<file path="src/rtl/mem_bus_arbiter.sv">
// ----------------------------------------------------------------------------
// mem_bus_arbiter
//
// Shares the single memory_top bus port between N_MASTERS requesters
// (instruction fetch, data load/store, DMA). Each master has one request slot.
// The arbiter picks a winner and issues it to memory_top as a one-cycle
// o_bus_DV pulse. It then waits for memory_top's i_bus_DV and routes the read
// data back to the winner. At most one transaction is outstanding at memory_top.
//
// Optional build macro:
//   MEM_ARB_FIXED_PRIO_EN  - master 0 always wins when pending; the remaining
//                            masters rotate round-robin among themselves.
//                            Undefined: pure round-robin across all masters.
//
// Ports:
//   i_clk, i_rst_n            clock, asynchronous active-low reset
//   i_req_DV[N]               one-cycle request pulse per master
//   i_req_address[32N]        byte address, master k at [32k+31:32k]
//   i_req_data[32N]           right-aligned write data
//   i_req_bhw[3N]             size: 100 word, 010 half, 001 byte
//   i_req_write_notread[N]    1 = write, 0 = read
//   o_resp_DV[N]              one-cycle completion pulse to the served master
//   o_resp_data[32]           read data, valid while o_resp_DV is nonzero
//   o_overrun                 sticky: request pulse seen while still pending
//   o_bus_*                   request fields and issue pulse to memory_top
//   i_bus_data, i_bus_DV      response from memory_top
//   o_grant[GRANT_W]          index of the current or last granted master
// ----------------------------------------------------------------------------
module mem_bus_arbiter #(
  parameter int N_MASTERS = 3,
  parameter int GRANT_W   = 2
) (
  input  logic                     i_clk,
  input  logic                     i_rst_n,
  input  logic [N_MASTERS-1:0]     i_req_DV,
  input  logic [32*N_MASTERS-1:0]  i_req_address,
  input  logic [32*N_MASTERS-1:0]  i_req_data,
  input  logic [3*N_MASTERS-1:0]   i_req_bhw,
  input  logic [N_MASTERS-1:0]     i_req_write_notread,
  output logic [N_MASTERS-1:0]     o_resp_DV,
  output logic [31:0]              o_resp_data,
  output logic                     o_overrun,
  output logic [31:0]              o_bus_data,
  output logic [31:0]              o_bus_address,
  output logic [2:0]               o_bus_bhw,
  output logic                     o_bus_write_notread,
  output logic                     o_bus_DV,
  input  logic [31:0]              i_bus_data,
  input  logic                     i_bus_DV,
  output logic [GRANT_W-1:0]       o_grant
);

  typedef enum logic [1:0] {
    IDLE  = 2'd0,
    ISSUE = 2'd1,
    WAIT  = 2'd2
  } state_t;

  state_t state_q, state_d;

  logic [N_MASTERS-1:0]    pending_q;
  logic [N_MASTERS-1:0]    accept;
  logic [N_MASTERS-1:0]    clr;
  logic [32*N_MASTERS-1:0] addr_q;
  logic [32*N_MASTERS-1:0] data_q;
  logic [3*N_MASTERS-1:0]  bhw_q;
  logic [N_MASTERS-1:0]    wn_q;
  logic [GRANT_W-1:0]      last_grant_q;
  logic [GRANT_W-1:0]      win;

  logic        do_grant, do_short, do_issue, do_done;
  logic [31:0] sel_addr, sel_data;
  logic [2:0]  sel_bhw, win_bhw;
  logic        sel_wn;

  // Only the three one-hot size codes are legal; anything else would hang
  // memory_top, so such requests are answered locally.
  function automatic logic valid_bhw(input logic [2:0] b);
    return (b == 3'b100) || (b == 3'b010) || (b == 3'b001);
  endfunction

  // First pending master strictly after 'last', wrapping at N_MASTERS-1.
  function automatic logic [GRANT_W-1:0] rr_pick(input logic [N_MASTERS-1:0] pend,
                                                 input logic [GRANT_W-1:0]   last);
    logic [GRANT_W-1:0] pick;
    logic               found;
    int                 idx;
    pick  = '0;
    found = 1'b0;
    for (int i = 1; i <= N_MASTERS; i++) begin
      idx = (int'(last) + i) % N_MASTERS;
      if (!found && (((pend >> idx) & N_MASTERS'(1)) != '0)) begin
        pick  = GRANT_W'(idx);
        found = 1'b1;
      end
    end
    return pick;
  endfunction

`ifdef MEM_ARB_FIXED_PRIO_EN
  // Master 0 pre-empts the rotation; the pointer only tracks masters 1..N-1.
  function automatic logic [GRANT_W-1:0] arb_pick(input logic [N_MASTERS-1:0] pend,
                                                  input logic [GRANT_W-1:0]   last);
    if (pend[0]) return '0;
    return rr_pick(pend & ~N_MASTERS'(1), last);
  endfunction

  function automatic logic [GRANT_W-1:0] next_last(input logic [GRANT_W-1:0] cur,
                                                   input logic [GRANT_W-1:0] w);
    return (w == '0) ? cur : w;
  endfunction
`else
  function automatic logic [GRANT_W-1:0] arb_pick(input logic [N_MASTERS-1:0] pend,
                                                  input logic [GRANT_W-1:0]   last);
    return rr_pick(pend, last);
  endfunction

  function automatic logic [GRANT_W-1:0] next_last(input logic [GRANT_W-1:0] cur,
                                                   input logic [GRANT_W-1:0] w);
    return (cur == w) ? cur : w;
  endfunction
`endif

  assign win = arb_pick(pending_q, last_grant_q);

  // Field muxes: granted master for the bus, arbitration winner for the size check.
  always_comb begin
    sel_addr = '0;
    sel_data = '0;
    sel_bhw  = '0;
    sel_wn   = 1'b0;
    win_bhw  = '0;
    for (int k = 0; k < N_MASTERS; k++) begin
      if (o_grant == GRANT_W'(k)) begin
        sel_addr = addr_q[32*k +: 32];
        sel_data = data_q[32*k +: 32];
        sel_bhw  = bhw_q[3*k +: 3];
        sel_wn   = wn_q[k];
      end
      if (win == GRANT_W'(k)) win_bhw = bhw_q[3*k +: 3];
    end
  end

  always_comb begin
    state_d  = state_q;
    do_grant = 1'b0;
    do_short = 1'b0;
    do_issue = 1'b0;
    do_done  = 1'b0;
    unique case (state_q)
      IDLE: begin
        if (|pending_q) begin
          do_grant = 1'b1;
          if (valid_bhw(win_bhw)) state_d  = ISSUE;
          else                    do_short = 1'b1;
        end
      end
      ISSUE: begin
        do_issue = 1'b1;
        state_d  = WAIT;
      end
      WAIT: begin
        if (i_bus_DV) begin
          do_done = 1'b1;
          state_d = IDLE;
        end
      end
      default: state_d = IDLE;
    endcase
  end

  // Pending slot being released this edge; a new pulse on that same edge is
  // a fresh request, not an overrun.
  always_comb begin
    clr = '0;
    if (do_short)     clr = N_MASTERS'(1) << win;
    else if (do_done) clr = N_MASTERS'(1) << o_grant;
  end

  assign accept = i_req_DV & (~pending_q | clr);

  always_ff @(posedge i_clk or negedge i_rst_n) begin
    if (!i_rst_n) state_q <= IDLE;
    else          state_q <= state_d;
  end

  // Request capture stage: per-master field storage.
  always_ff @(posedge i_clk) begin
    for (int k = 0; k < N_MASTERS; k++) begin
      if (accept[k]) begin
        addr_q[32*k +: 32] <= i_req_address[32*k +: 32];
        data_q[32*k +: 32] <= i_req_data[32*k +: 32];
        bhw_q[3*k +: 3]    <= i_req_bhw[3*k +: 3];
        wn_q[k]            <= i_req_write_notread[k];
      end
    end
  end

  // Control, bus-issue and response stage.
  always_ff @(posedge i_clk or negedge i_rst_n) begin
    if (!i_rst_n) begin
      pending_q           <= '0;
      o_overrun           <= 1'b0;
      o_grant             <= '0;
      last_grant_q        <= GRANT_W'(N_MASTERS - 1);
      o_resp_DV           <= '0;
      o_resp_data         <= '0;
      o_bus_DV            <= 1'b0;
      o_bus_address       <= '0;
      o_bus_data          <= '0;
      o_bus_bhw           <= '0;
      o_bus_write_notread <= 1'b0;
    end else begin
      pending_q <= (pending_q & ~clr) | accept;
      if (|(i_req_DV & pending_q & ~clr)) o_overrun <= 1'b1;
      o_resp_DV <= clr;
      o_bus_DV  <= do_issue;
      if (do_grant) o_grant <= win;
      if (do_issue) begin
        o_bus_address       <= sel_addr;
        o_bus_data          <= sel_data;
        o_bus_bhw           <= sel_bhw;
        o_bus_write_notread <= sel_wn;
      end
      if (do_done) begin
        o_resp_data  <= i_bus_data;
        last_grant_q <= next_last(last_grant_q, o_grant);
      end else if (do_short) begin
        o_resp_data  <= '0;
        last_grant_q <= next_last(last_grant_q, win);
      end
    end
  end

endmodule
</file>
<file path="config.mk">
export PLATFORM = ihp-sg13g2
export DESIGN_NAME = mem_bus_arbiter
export DESIGN_NICKNAME = d
export VERILOG_FILES = /design/src/rtl/mem_bus_arbiter.sv
export SDC_FILE = /design/constraint.sdc
export NUM_CORES = 1
export LEC_CHECK = 0
export BUFFER_PORTS_ARGS = -buffer_cell sg13g2_buf_1
export CORE_MARGIN = 20
export CORE_UTILIZATION = 45
export DETAILED_ROUTE_END_ITERATION = 12
export GPL_TIMING_DRIVEN = 1
export MAX_ROUTING_LAYER = Metal4
export PLACE_DENSITY = 0.78
export SYNTH_ARGS = -nofsm -noshare
export SYNTH_HDL_FRONTEND = slang
export SYNTH_SLANG_ARGS = --single-unit
</file>
<file path="constraint.sdc">
create_clock -name i_clk -period 3.89 [get_ports i_clk]
set_input_delay 0.778 -clock i_clk [delete_from_list [all_inputs] [get_ports i_clk]]
set_output_delay 0.778 -clock i_clk [all_outputs]
set_load 0.1 [all_outputs]
</file>
<file path="ihp-sg13g2_excerpts/config.mk">
# Excerpt of ihp-sg13g2/config.mk
# The design's config.mk overrides what is set with ?=.
export DONT_USE_CELLS += \
sg13g2_lgcp_1 \
sg13g2_sighold \
sg13g2_slgcp_1 \
sg13g2_dfrbp_2
export MIN_ROUTING_LAYER    ?= Metal2
export MAX_ROUTING_LAYER    ?= Metal5
</file>
<file path="ihp-sg13g2_excerpts/tech.lef">
# Excerpt of ihp-sg13g2/lef/sg13g2_tech.lef
LAYER Metal1
  TYPE ROUTING ;
  DIRECTION HORIZONTAL ;
  PITCH 0.42 ;
  WIDTH 0.16 ;
END Metal1
LAYER Metal2
  TYPE ROUTING ;
  DIRECTION VERTICAL ;
  PITCH 0.48 ;
  WIDTH 0.20 ;
END Metal2
LAYER Metal3
  TYPE ROUTING ;
  DIRECTION HORIZONTAL ;
  PITCH 0.42 ;
  WIDTH 0.20 ;
END Metal3
LAYER Metal4
  TYPE ROUTING ;
  DIRECTION VERTICAL ;
  PITCH 0.48 ;
  WIDTH 0.20 ;
END Metal4
LAYER Metal5
  TYPE ROUTING ;
  DIRECTION HORIZONTAL ;
  PITCH 0.42 ;
  WIDTH 0.20 ;
END Metal5
# Excerpt of ihp-sg13g2/lef/sg13g2_stdcell.lef
SITE CoreSite
  CLASS CORE ;
  SIZE 0.48 BY 3.78 ;
END CoreSite
</file>
<file path="ihp-sg13g2_excerpts/setRC.tcl">
# Excerpt of ihp-sg13g2/setRC.tcl
# kohm/um and pF/um, for estimates until the routed wires are extracted.
set_layer_rc -layer Metal2 -resistance 2.53519E-03 -capacitance 1.69121E-04
set_layer_rc -layer Metal3 -resistance 1.54329E-03 -capacitance 1.82832E-04
set_layer_rc -layer Metal4 -resistance 6.31424E-04 -capacitance 1.66454E-04
set_layer_rc -layer Metal5 -resistance 6.84051E-04 -capacitance 8.57431E-05
set_wire_rc -signal -resistance 2.07259E-03 -capacitance 1.73072E-04
set_wire_rc -clock -resistance 2.48603E-03 -capacitance 1.44812E-04
</file>
<file path="ihp-sg13g2_excerpts/cells.lib">
/* Excerpt of the cell library that the flow read, with its values unchanged. It holds, for a
   selection of cell families, the type with the most total area after synthesis of run 1. It also
   covers part of the worst setup path after synthesis of run 1. Some of that path's arcs have their
   delay table, with only the index points near the path's slews and loads. Of an arc's conditions,
   only those that set its delay on the path are kept. Further tables are examples, with their first
   few index points only. Everything else is left out. */
/* ihp-sg13g2/lib/sg13g2_stdcell_typ_1p20V_25C.lib */
library (sg13g2_stdcell_typ_1p20V_25C) {
  delay_model : table_lookup;
  capacitive_load_unit (1,pf);
  leakage_power_unit : "1pW";
  time_unit : "1ns";
  voltage_unit : "1V";
  nom_temperature : 25;
  nom_voltage : 1.2;
  operating_conditions (sg13g2_stdcell_typ_1p20V_25C) {
    process : 1;
    temperature : 25;
    voltage : 1.2;
  }
  lu_table_template (TIMING_DELAY_7x7ds1) {
    variable_1 : input_net_transition;
    variable_2 : total_output_net_capacitance;
  }
  power_lut_template (passive_POWER_7x1ds1) {
    variable_1 : input_transition_time;
  }
  cell (sg13g2_a21o_1) {
    area : 12.7008;
    pin (X) {
      direction : "output";
      function : "((A1*A2)+B1)";
      timing () {
        related_pin : "B1";
        timing_sense : positive_unate;
        timing_type : combinational;
        when : "(A1 * !A2)";
        cell_rise (TIMING_DELAY_7x7ds1) {
          index_1 ("0.0966, 0.174, 0.3294");
          index_2 ("0.001, 0.0234");
          values ( \
            "0.0869486, 0.154797", \
            "0.1082, 0.178382", \
            "0.137853, 0.21279" \
          );
        }
      }
    }
    pin (A1) {
      direction : "input";
      capacitance : 0.00271758;
    }
    pin (A2) {
      direction : "input";
      capacitance : 0.00280734;
    }
    pin (B1) {
      direction : "input";
      capacitance : 0.00263163;
    }
  }
  cell (sg13g2_a22oi_1) {
    area : 10.8486;
    cell_leakage_power : 138.865;
    pin (Y) {
      direction : "output";
      function : "!((A1*A2)+(B1*B2))";
    }
    pin (A1) {
      direction : "input";
      capacitance : 0.00310361;
    }
    pin (A2) {
      direction : "input";
      capacitance : 0.00309569;
    }
    pin (B1) {
      direction : "input";
      capacitance : 0.00303787;
    }
    pin (B2) {
      direction : "input";
      capacitance : 0.00301539;
    }
  }
  cell (sg13g2_buf_1) {
    area : 7.2576;
    pin (X) {
      direction : "output";
      function : "A";
      timing () {
        related_pin : "A";
        timing_sense : positive_unate;
        timing_type : combinational;
        cell_fall (TIMING_DELAY_7x7ds1) {
          index_1 ("0.0186, 0.0966");
          index_2 ("0.001, 0.0234, 0.039");
          values ( \
            "0.0526983, 0.107891, 0.142774", \
            "0.0854813, 0.142136, 0.177085" \
          );
        }
      }
    }
    pin (A) {
      direction : "input";
      capacitance : 0.00226339;
    }
  }
  cell (sg13g2_buf_8) {
    area : 23.5872;
    pin (X) {
      direction : "output";
      function : "A";
      timing () {
        related_pin : "A";
        timing_sense : positive_unate;
        timing_type : combinational;
        cell_rise (TIMING_DELAY_7x7ds1) {
          index_1 ("0.0186, 0.0966");
          index_2 ("0.001, 0.1872");
          values ( \
            "0.0558704, 0.128711", \
            "0.0936785, 0.167695" \
          );
        }
      }
    }
    pin (A) {
      direction : "input";
      capacitance : 0.00856578;
    }
  }
  cell (sg13g2_dfrbpq_1) {
    area : 48.9888;
    cell_leakage_power : 510.516;
    pin (Q) {
      direction : "output";
      function : "IQ";
    }
    pin (CLK) {
      direction : "input";
      capacitance : 0.00276968;
      internal_power () {
        rise_power (passive_POWER_7x1ds1) {
          index_1 ("0.0186, 0.0966, 0.174");
          values ( \
            "0.0110468, 0.0106605, 0.0106869" \
          );
        }
      }
    }
    pin (D) {
      direction : "input";
      capacitance : 0.00141962;
    }
    pin (RESET_B) {
      direction : "input";
      capacitance : 0.00508666;
    }
    ff (IQ,IQN) {
      clear : "RESET_B'";
      clocked_on : "CLK";
      next_state : "D";
    }
  }
  cell (sg13g2_inv_1) {
    area : 5.4432;
    pin (Y) {
      direction : "output";
      function : "!(A)";
      timing () {
        related_pin : "A";
        timing_sense : negative_unate;
        timing_type : combinational;
        cell_fall (TIMING_DELAY_7x7ds1) {
          index_1 ("0.0186, 0.0966, 0.174");
          index_2 ("0.001, 0.0234");
          values ( \
            "0.0198838, 0.0721482", \
            "0.0396842, 0.11785", \
            "0.0504068, 0.151895" \
          );
        }
      }
    }
    pin (A) {
      direction : "input";
      capacitance : 0.00286745;
    }
  }
  cell (sg13g2_nand4_1) {
    area : 10.8864;
    cell_leakage_power : 91.5718;
    pin (Y) {
      direction : "output";
      function : "!(A*B*C*D)";
    }
    pin (A) {
      direction : "input";
      capacitance : 0.00287103;
    }
    pin (B) {
      direction : "input";
      capacitance : 0.00301034;
    }
    pin (C) {
      direction : "input";
      capacitance : 0.00302907;
    }
    pin (D) {
      direction : "input";
      capacitance : 0.00299934;
    }
  }
  cell (sg13g2_nor3_1) {
    area : 9.072;
    pin (Y) {
      direction : "output";
      function : "!(A+B+C)";
      timing () {
        related_pin : "C";
        timing_sense : negative_unate;
        timing_type : combinational;
        cell_rise (TIMING_DELAY_7x7ds1) {
          index_1 ("0.0186, 0.0966, 0.174");
          index_2 ("0.001, 0.0234");
          values ( \
            "0.05497, 0.255903", \
            "0.079928, 0.28532", \
            "0.0963977, 0.315647" \
          );
        }
      }
    }
    pin (A) {
      direction : "input";
      capacitance : 0.00301098;
    }
    pin (B) {
      direction : "input";
      capacitance : 0.00302226;
    }
    pin (C) {
      direction : "input";
      capacitance : 0.00289876;
    }
  }
  cell (sg13g2_nor4_2) {
    area : 21.7728;
    pin (Y) {
      direction : "output";
      function : "!(A+B+C+D)";
      timing () {
        related_pin : "D";
        timing_sense : negative_unate;
        timing_type : combinational;
        cell_fall (TIMING_DELAY_7x7ds1) {
          index_1 ("0.0186, 0.0966");
          index_2 ("0.001, 0.0468");
          values ( \
            "0.023581, 0.0761434", \
            "0.047281, 0.122949" \
          );
        }
      }
    }
    pin (A) {
      direction : "input";
      capacitance : 0.00575888;
    }
    pin (B) {
      direction : "input";
      capacitance : 0.00571716;
    }
    pin (C) {
      direction : "input";
      capacitance : 0.00567206;
    }
    pin (D) {
      direction : "input";
      capacitance : 0.00553397;
    }
  }
  cell (sg13g2_or4_1) {
    area : 14.5152;
    pin (X) {
      direction : "output";
      function : "(A+B+C+D)";
      timing () {
        related_pin : "B";
        timing_sense : positive_unate;
        timing_type : combinational;
        cell_fall (TIMING_DELAY_7x7ds1) {
          index_1 ("0.0186, 0.0966");
          index_2 ("0.001, 0.0234, 0.039");
          values ( \
            "0.181325, 0.268258, 0.309495", \
            "0.207851, 0.294941, 0.336359" \
          );
        }
      }
    }
    pin (A) {
      direction : "input";
      capacitance : 0.00258785;
    }
    pin (B) {
      direction : "input";
      capacitance : 0.00249715;
    }
    pin (C) {
      direction : "input";
      capacitance : 0.00246439;
    }
    pin (D) {
      direction : "input";
      capacitance : 0.00238229;
    }
  }
}
</file>
==> Cells and area after synthesis of run 1, for the excerpt's cell types <==
{ "synth_cell_usage": {"columns": ["lib_cell", "n", "total_area_um2"], "rows": [
  ["dfrbpq_1", 318, 15578.4],
  ["a22oi_1", 276, 2994.2],
  ["nand4_1", 205, 2231.7],
  ["a21o_1", 140, 1778.1],
  ["buf_8", 60, 1415.2],
  ["buf_1", 137, 994.3],
  ["inv_1", 12, 65.3],
  ["nor3_1", 6, 54.4],
  ["nor4_2", 2, 43.5],
  ["or4_1", 1, 14.5],
  ["types not in the excerpt (28)", 923, 9097.4],
  ["total", 2080, 34267.2]
]} }

==> Slew, load and delay along the worst setup path after synthesis of run 1 <==
OpenSTA, ideal clock, no wires.
{ "synth_launch": {"path_kind": "input -> register", "port_arrival_ns": 0.7780} }
{ "synth_path_arcs": {"columns": ["lib_cell", "pins", "edges", "in_slew_ns", "fanout", "load_pF", "cell_delay_ns"], "rows": [
  ["inv_1", "A to Y", "rise to fall", 0.0000, 2, 0.0056, 0.0245],
  ["or2_1", "A to X", "fall to fall", 0.0200, 1, 0.0022, 0.0968],
  ["buf_1", "A to X", "fall to fall", 0.0266, 2, 0.0051, 0.0661],
  ["buf_1", "A to X", "fall to fall", 0.0264, 10, 0.0271, 0.1196],
  ["nor3_1", "C to Y", "fall to rise", 0.0910, 2, 0.0085, 0.1466],
  ["a21o_1", "B1 to X", "rise to rise", 0.1514, 1, 0.0087, 0.1259],
  ["buf_8", "A to X", "rise to rise", 0.0516, 6, 0.0280, 0.0825],
  ["buf_8", "A to X", "rise to rise", 0.0288, 10, 0.0513, 0.0806],
  ["nor4_2", "D to Y", "rise to fall", 0.0391, 1, 0.0025, 0.0317],
  ["or4_1", "B to X", "fall to fall", 0.0458, 1, 0.0014, 0.1922]
]} }
{ "synth_path_end": {"arrival_time_ns": 1.7445, "t_required_ns": 3.7653, "setup_slack_ns": 2.0207} }

==> out/metrics.cfg, run 1 <==
[clock_tree]
postCtsSetupRepairBufs = 0
cts_hold_buf = 0
clkTransAtPathRegs_ns = 0.03
cts_buffers = 49
cts_buffer_depth = 3
cts_root_buf = buf_8
cts_sinks = 318
cts-resized-gates = 0
htreeDepth = 3
tritoncts = done
clk_latency_ns = 0.32

[floorplan]
core_area_um2 = 75000
die_h_um = 316
ioPinCount = 349
fp.dieW_um = 316
rows = 72
die_area_um2 = 99900
num_tap_cells = 0
start_util = 0.457

[job]
drv_cap = 0

[status]
outcome = finished, final reports clean

[critical_path]
critPathLaunchType = flop
crit_path_max_incr_delay_ns = 0.37
cp.buffers_inverters = 7
cp.arrival_ns = 2.90
worstSetupPathType = reg -> reg
slowest_stage = a221oi_1
worst_path_most_repeated_cell = buf_1
crit_fanout = 8
crit_path_end_kind = flop
path_cells = buf_1 -> buf_1 -> nor2_1 -> a221oi_1 -> inv_1 -> a221oi_1 -> a22oi_1 -> buf_1 -> buf_1 -> buf_1 -> buf_1 -> a21o_1 -> nand3_1
path_delay_family = buffers and inverters
cp.required_ns = 4.09

[synthesis]
yosys.area_share.simple = 0.210
ys_types = 38
synth_area_um2 = 34300
syn_inst = 2080
synth_compound_area_frac = 0.194
synth.avg_cell_area_um2 = 16.5
synth_comb_area_leader = simple AND/OR/NAND/NOR gates
ys_warn_count = 1
synth_xor_area_frac = 0.000847
synthMuxAreaShare = 0.0371
synth-seq-cells = 318
synth_ff_type = dfrbpq_1
ys_seq_area_frac = 0.455

[finish]
finalInstanceArea_um2 = 39400
final_nets = 3010
fill_cells = 4175
area_growth_pct = 14.8
regArea_um2 = 15600
antenna_cells = 0
drive_gt1_frac = 0.0242
multi_input_area_um2 = 15200
finish.utilization = 0.525

[drt]
wl_per_cell_um = 33.4
metal3_length_um = 41400
top_layer = Metal4
firstDrtPassIters = 5
wl_metal2_um = 43500
drt_iter0_markers = 1480
wl_metal4_um = 7500
via_per_inst = 6.84
route.antenna.remaining_nets = 0
drt-total-wl_um = 92400
drc = 0
vias = 18900

[placement]
gp_congestion = 0.683
placed_area_um2 = 37300
portBuffers = 348
place_ws_ns = 1.15
dp_hpwl_um = 75600

[power_and_ir_drop]
power_leakage_uw = 2.45
power_frac_clock = 0.142
switching_share = 0.408
power.density_nw_per_um2 = 470
pwr-share-comb = 0.468
power.switching_uw = 7560
p_seq_frac = 0.390
ir_drop_mv = 8.24
internal-power_uw = 11000

[timing]
slew_headroom = 0.738
fin_crit_ns = 2.71
setup_violations = 0
tns_ns = 0
final_max_slew_viol_count = 0
drv_fanout = 0
tightest_slew_ns = 0.658
post-route-period-util = 0.696
rsz0062_at_grt = false
clock.fmax_mhz = 369
layout_setup_ws_ns = 1.18
fin_skew_ns = 0.0105
hold_viol = 0

[worst_hold_path]
hold_class = reg -> reg

[global_routing]
grt_max_degree = 9
antenna_found_initial = 0
grt_pass1_wl_um = 136000
grt_overflow = 0
grt_pass1_vias = 18100
grt_usage = 0.161

[kinds of logic (layout without fill, tap and decap cells)]
family | Yosys count | after routing
compound gates | 616 | 616
mux | 70 | 70
other cells | 1 | 204
simple gates | 802 | 802
buf+inv | 271 | 755
flops | 318 | 318
xor+xnor | 2 | 2
[power groups by stage]
stage / registers [uW] / logic (uW) / clock network (uW)
6_report: 7220 / 8660 / 2640
5_1_grt: 7320 / 9350 / 2760
4_1_cts: 7200 / 8550 / 2640
3_5_place_dp: 7230 / 8510 / 0
3_3_place_gp: 7170 / 8220 / 0
2_1_floorplan: 8630 / 6470 / 0
[worst min-delay path, delay by kind of cell (launching register included)]
kind / cells / cell delay [ns]
DFF: 1 / 0.17
and+or+nand+nor: 1 / 0.04
AOI/OAI and AO/OA: 1 / 0.04
[flip-flops by register name, indices dropped and copies added (netlist names)]
signal	count
addr_q	96
bhw_q	9
data_q	96
last_grant_q	2
o_bus_DV	1
o_bus_address	32
o_bus_bhw	3
o_bus_data	32
o_bus_write_notread	1
o_grant	2
o_overrun	1
o_resp_DV	3
o_resp_data	32
pending_q	3
state_q	2
wn_q	3
[cells in the mapped netlist (2+ instances only)]
library cell / count / area share
nand3b_1: 2 / 0.00074
nand2b_1: 3 / 0.00079
nand2_1: 277 / 0.059
nand2b_2: 3 / 0.0013
nor4_2: 2 / 0.0013
a22oi_1: 276 / 0.087
o21ai_1: 178 / 0.047
a21oi_1: 10 / 0.0026
nor3_1: 6 / 0.0016
a21o_1: 140 / 0.052
mux2_1: 70 / 0.037
buf_2: 23 / 0.0061
and2_1: 73 / 0.019
nand3_1: 204 / 0.054
nand4_1: 205 / 0.065
a221oi_1: 7 / 0.0030
dfrbpq_1: 318 / 0.45
nor2b_1: 3 / 0.00079
buf_8: 60 / 0.041
a21oi_2: 5 / 0.0021
inv_1: 12 / 0.0019
buf_16: 9 / 0.012
buf_4: 30 / 0.013
nor2_1: 13 / 0.0028
or2_1: 2 / 0.00053
buf_1: 137 / 0.029
[per-layer routing]
metal,vias up,global-route usage
Metal1,9148,-
Metal2,8761,0.287
Metal3,1015,0.184
Metal4,0,0.00679
Metal5,-,-
[area by class of cell]
class	count	area share
Clock buffer	49	0.0515
Tie cell	204	0.0376
Timing Repair Buffer	693	0.128
Clock inverter	1	0.000184
Inverter	12	0.00166
Sequential cell	318	0.396
Multi-Input combinational cell	1490	0.385
[worst paths after layout]
| path | end | from | cells after the start | slack, ns |
|---|---|---|---|---|
| min | o_bus_address[25] | o_bus_address[25] | 2 | 0.28 |
| max reg2reg | addr_q[58] | pending_q[1] | 13 | 1.18 |
| max | addr_q[58] | pending_q[1] | 13 | 1.18 |
| max in group asynchronous | o_bus_data[28] | i_rst_n | 4 | 2.25 |
| min in group asynchronous | state_q[1] | i_rst_n | 2 | 1.00 |
| min reg2reg | o_bus_address[25] | o_bus_address[25] | 2 | 0.28 |
[stage by stage]
stage,cells,total power [uW],hold slack (ns)
after detailed placement,2717,15700,0.275
final,2767,18500,0.280
after global placement,2717,15400,0.270
after global routing,2767,19400,0.292
after floorplan,2283,15100,0.308
after CTS,2767,18400,0.283
[cell usage in the layout, fill, tap and decap left out, drive strengths merged, types with 3 or more instances in the layout]
master and instances:
nor2b 4, nand4 205, a22oi 276, nand2b 6
nand3 204, a21o 140, inv 13, nor3 6
o21ai 178, nand2 278, a221oi 7, buf 742
dfrbpq 318, a21oi 15, nor4 3, tiehi 204
mux2 70, and2 74, nor2 14
No activity file was read; power rests on OpenSTA's default activity.
==> run 2: changes to the inputs <==
==> constraint.sdc (replaced) <==
create_clock -name i_clk -period 2.6 [get_ports i_clk]
set_input_delay 0.52 -clock i_clk [delete_from_list [all_inputs] [get_ports i_clk]]
set_output_delay 0.52 -clock i_clk [all_outputs]
set_load 0.1 [all_outputs]
==> run 2 against run 1 <==
Net effect: combinational power grew 54%; register-to-register slack lost 1.0 ns; maximum frequency grew 11%; sequential power grew 50%; flip-flop and latch count is the same; clock-buffer cell count is the same; critical endpoint is now addr_q[25].
==> out/metrics.cfg, run 2 (synthesis gave the netlist of run 1 again) <==
[critical_path]
crit_fanout = 8
ff2ff_setup_slack_ns = 0.16
crit_path_max_incr_delay_ns = 0.41
critPathLaunchType = flop
slowest_stage = a221oi_1
cp.required_ns = 2.80
cp.buffers_inverters = 3
path_cells = buf_1 -> nor2b_1 -> o21ai_1 -> a21oi_2 -> a221oi_1 -> or4_2 -> buf_1 -> buf_1 -> nand4_1 -> nand3_1
cp.arrival_ns = 2.64
crit_path_end_kind = flop
worstSetupPathType = reg -> reg
worst_path_most_repeated_cell = buf_1
path_delay_family = compound AO/OA/AOI/OAI gates

[global_routing]
grt_max_degree = 9
grt_overflow = 0
grt_pass1_wl_um = 139000
grt_usage = 0.165
antenna_found_initial = 1
grt_pass1_vias = 18500

[finish]
final_nets = 3039
mostFrequentLayoutCells = 701 x buf_1, 318 x dfrbpq_1, 277 x nand2_1, 276 x a22oi_1, 205 x nand4_1
finish.utilization = 0.529
fill_cells = 4144
drive_gt1_frac = 0.0311
final_common_cell = buf_1
reg.largest.list = addr_q x96, data_q x96
finalInstanceArea_um2 = 39700
area_growth_pct = 15.7

[placement]
gp_congestion = 0.672
placed_area_um2 = 37600
dp_hpwl_um = 77300
portBuffers = 348

[floorplan]
rows = 72
die_h_um = 316
die_area_um2 = 99900
core_area_um2 = 75000
ioPinCount = 349
start_util = 0.457
fp.dieW_um = 316
num_tap_cells = 0

[timing]
final_max_slew_viol_count = 0
post-route-period-util = 0.940
hold_viol = 0
clock.fmax_mhz = 409
slew_headroom = 0.774
tns_ns = 0
hold_ws_ns = 0.277
tightest_slew_ns = 0.567
fin_crit_ns = 2.44
fin_skew_ns = 0.00886
rsz0062_at_grt = false
setup_violations = 0
drv_fanout = 0

[drt]
top_layer = Metal4
metal3_length_um = 42500
drt-total-wl_um = 94500
vias = 19200
route.antenna.remaining_nets = 0
drt_iter0_markers = 1364
wl_metal4_um = 7050
firstDrtPassIters = 5
wl_metal2_um = 45000
wl_per_cell_um = 33.8
via_per_inst = 6.87
drc = 0

[clock_tree]
cts_root_buf = buf_8
postCtsSetupRepairBufs = 0
cts_buffer_depth = 3
cts_hold_buf = 0
htreeDepth = 3
cts-resized-gates = 0
cts_sinks = 318
cts_buffers = 49
clkTransAtPathRegs_ns = 0.03
clk_latency_ns = 0.33
tritoncts = done

[power_and_ir_drop]
ir_drop_mv = 20.6
power.density_nw_per_um2 = 707
power_leakage_uw = 2.44

[status]
outcome = finished, final reports clean

[worst_hold_path]
hold_class = reg -> reg

[job]
drv_cap = 0

[run 2: cell types whose count changed in the layout (fill, tap and decap cells not counted), sizes merged]
cell       previous run  this run
antennanp             0         1
buf                 742       771
[run 2: layout make-up]
class	instances	area, um2	area share
inverters	12	65.3	0.00165
clock inverters	1	7.26	0.000183
flip-flops and latches	318	15600	0.393
clock buffers	49	2030	0.0511
repair buffers	722	5330	0.134
tie cells	204	1480	0.0373
multi-input cells	1490	15200	0.382
diodes	1	5.44	0.000137
[run 2: routing by layer]
| metal | track usage | vias up |
|---|---|---|
| Metal1 | - | 9203 |
| Metal2 | 0.291 | 8957 |
| Metal3 | 0.189 | 1061 |
| Metal4 | 0.00769 | 0 |
| Metal5 | - | - |
[run 2: metrics by stage]
stage	worst slack, ns	cells	total power [uW]
finish	0.157	2797	28000
global route	0.00461	2797	29400
CTS	0.243	2796	27800
detailed placement	0.264	2746	23900
global placement	0.398	2746	23300
floorplan	0.906	2283	22600
[run 2: worst paths after layout]
check / start / to / cells after the start
worst max-delay path: last_grant_q[0] / addr_q[25] / 10
worst min-delay path: o_bus_data[20] / o_bus_data[20] / 2
worst max register to register: last_grant_q[0] / addr_q[25] / 10
worst min register to register: o_bus_data[20] / o_bus_data[20] / 2
max in group asynchronous: i_rst_n / o_resp_data[5] / 4
min in group asynchronous: i_rst_n / o_bus_bhw[1] / 2
[run 2: where the power goes]
part | switching [uW] | internal (uW)
Combinational | 8940 | 4370
Clock | 1460 | 2480
Sequential | 1050 | 9720
Total | 11500 | 16600
[run 2: worst min-delay path, delay by kind of cell, from the launching register on]
kind | cells | cell delay, ns
AOI/OAI and AO/OA | 1 | 0.04
and+or+nand+nor | 1 | 0.03
DFF | 1 | 0.17
==> run 3: changes to the inputs <==
--- a/config.mk
+++ b/config.mk
@@ -12,6 +12,8 @@
 export GPL_TIMING_DRIVEN = 1
 export MAX_ROUTING_LAYER = Metal4
 export PLACE_DENSITY = 0.78
+export RECOVER_POWER = 100
 export SYNTH_ARGS = -nofsm -noshare
 export SYNTH_HDL_FRONTEND = slang
 export SYNTH_SLANG_ARGS = --single-unit
+export TNS_END_PERCENT = 50
==> run 3 against run 2 <==
Net effect: wire length about the same; via count about the same; power fell by 0.17%; global-route usage is the same; highest routed layer unchanged.
==> out/metrics.cfg, run 3 (synthesis gave the netlist of run 1 again) <==
[timing]
drv_fanout = 0
post-route-period-util = 0.930
final_max_slew_viol_count = 0
setup_violations = 0
hold_viol = 0
tns_ns = 0
fin_skew_ns = 0.00834
rsz0062_at_grt = false
tightest_slew_ns = 0.561
fin_crit_ns = 2.42
slew_headroom = 0.776
clock.fmax_mhz = 414

[floorplan]
die_area_um2 = 99900
die_h_um = 316
ioPinCount = 349
fp.dieW_um = 316
num_tap_cells = 0
start_util = 0.457
rows = 72
core_area_um2 = 75000

[critical_path]
r2r_start = last_grant_q[0]
reg2reg_depth = 10
slowest_stage = a221oi_1
cp.required_ns = 2.80
worstSetupPathType = reg -> reg
path_delay_family = compound AO/OA/AOI/OAI gates
crit_path_end_kind = flop
crit_path_max_incr_delay_ns = 0.36
path_cells = buf_1 -> nor2b_1 -> o21ai_1 -> a21oi_1 -> a221oi_1 -> or4_2 -> buf_1 -> buf_1 -> nand4_1 -> nand3_1
cp.buffers_inverters = 3
worst_path_most_repeated_cell = buf_1
ff2ff_setup_slack_ns = 0.18
crit_fanout = 8
cp.arrival_ns = 2.62
reg2reg_to = addr_q[25]
critPathLaunchType = flop
crit_cells = 10

[power_and_ir_drop]
finalPower_uw = 28000
power.switching_uw = 11400
ir_drop_mv = 20.6
internal-power_uw = 16500
p_seq_frac = 0.385
power_frac_clock = 0.141
switching_share = 0.409
power_leakage_uw = 2.44
pwr-share-comb = 0.474
power.density_nw_per_um2 = 706

[clock_tree]
tritoncts = done
cts_hold_buf = 0
postCtsSetupRepairBufs = 0
clkTransAtPathRegs_ns = 0.03
cts_root_buf = buf_8
htreeDepth = 3
cts_sinks = 318
clk_latency_ns = 0.33
cts_buffer_depth = 3
cts-resized-gates = 0
cts_buffers = 49

[finish]
area_growth_pct = 15.6
fill_cells = 4153
drive_gt1_frac = 0.0268
reg.largest.list = addr_q x96, data_q x96
mostFrequentLayoutCells = 708 x buf_1, 318 x dfrbpq_1, 277 x nand2_1, 276 x a22oi_1, 205 x nand4_1
final_common_cell = buf_1
multi_input_area_um2 = 15100
final_nets = 3039
regArea_um2 = 15600

[global_routing]
grt_pass1_vias = 18500
grt_overflow = 0
grt_max_degree = 9
antenna_found_initial = 1
grt_pass1_wl_um = 139000
grt_usage = 0.165

[worst_hold_path]
hold_path_depth = 2
hold_class = reg -> reg
min_to = o_bus_data[20]
min_from = o_bus_data[20]

[drt]
wl_per_cell_um = 33.8
vias = 19200
route.antenna.remaining_nets = 0
drt-total-wl_um = 94400
via_per_inst = 6.88
drt_iter0_markers = 1407
firstDrtPassIters = 5
drc = 0

[status]
outcome = finished, final reports clean

[job]
drv_cap = 0

[placement]
portBuffers = 348
gp_congestion = 0.672
dp_hpwl_um = 77300

==> run 3: cell count changes in the layout (fill, tap and decap cells not counted) <==
cell,delta
buf_4,-1
nor4_1,+1
nand2b_1,+1
a21oi_2,-2
and3_1,+1
and3_2,-1
nand2b_2,-1
a21oi_1,+2
nor4_2,-1
buf_2,-6
buf_1,+7
==> run 3: how the worst max path moves through the flow <==
stage               startpoint         end  slack, ns
3_5_place_dp   last_grant_q[0]  addr_q[25]       0.26
4_1_cts        last_grant_q[0]  addr_q[25]       0.24
3_3_place_gp   last_grant_q[0]  addr_q[16]       0.40
2_1_floorplan       o_grant[0]  data_q[43]       0.91
5_1_grt        last_grant_q[0]  addr_q[79]       0.01
6_report       last_grant_q[0]  addr_q[25]       0.18
==> run 3: tightest hold or removal path, cell delays in order (launching register included) <==
cell and delay [ns]:
dfrbpq_1 0.17, nand2_1 0.03, o21ai_1 0.04
==> run 3: metal layers <==
layer / part of all wire / global-route usage / vias up / wire length (um)
Metal1: - / - / 9206 / -
Metal2: 0.47 / 0.291 / 8923 / 44600
Metal3: 0.45 / 0.189 / 1106 / 42500
Metal4: 0.078 / 0.00769 / 0 / 7370
Metal5: 0 / - / - / 0
==> run 3: stage by stage <==
stage	utilization	instance area [um2]	worst slack (ns)	instances	hold slack, ns
floorplan	-	35800	0.906	2283	0.308
global placement	0.502	37600	0.398	2746	0.271
detailed placement	0.502	37600	0.264	2746	0.274
CTS	0.529	39700	0.243	2796	0.282
global route	0.528	39600	0.0125	2797	0.291
finish	0.528	39600	0.182	2797	0.277
==> run 3: cell type report <==
type,count,share of cell area
flip-flops and latches,318,0.393
multi-input cells,1490,0.382
repair buffers,722,0.134
clock buffers,49,0.0512
tie cells,204,0.0374
inverters,12,0.00165
clock inverters,1,0.000183
diodes,1,0.000137
==> run 3: power groups by stage <==
stage	registers (uW)	logic (uW)	clock network, uW
after global placement	10700	12600	0
after CTS	10700	13100	3960
after global routing	10900	14300	4130
after detailed placement	10800	13100	0
final	10800	13300	3940
after floorplan	12900	9680	0
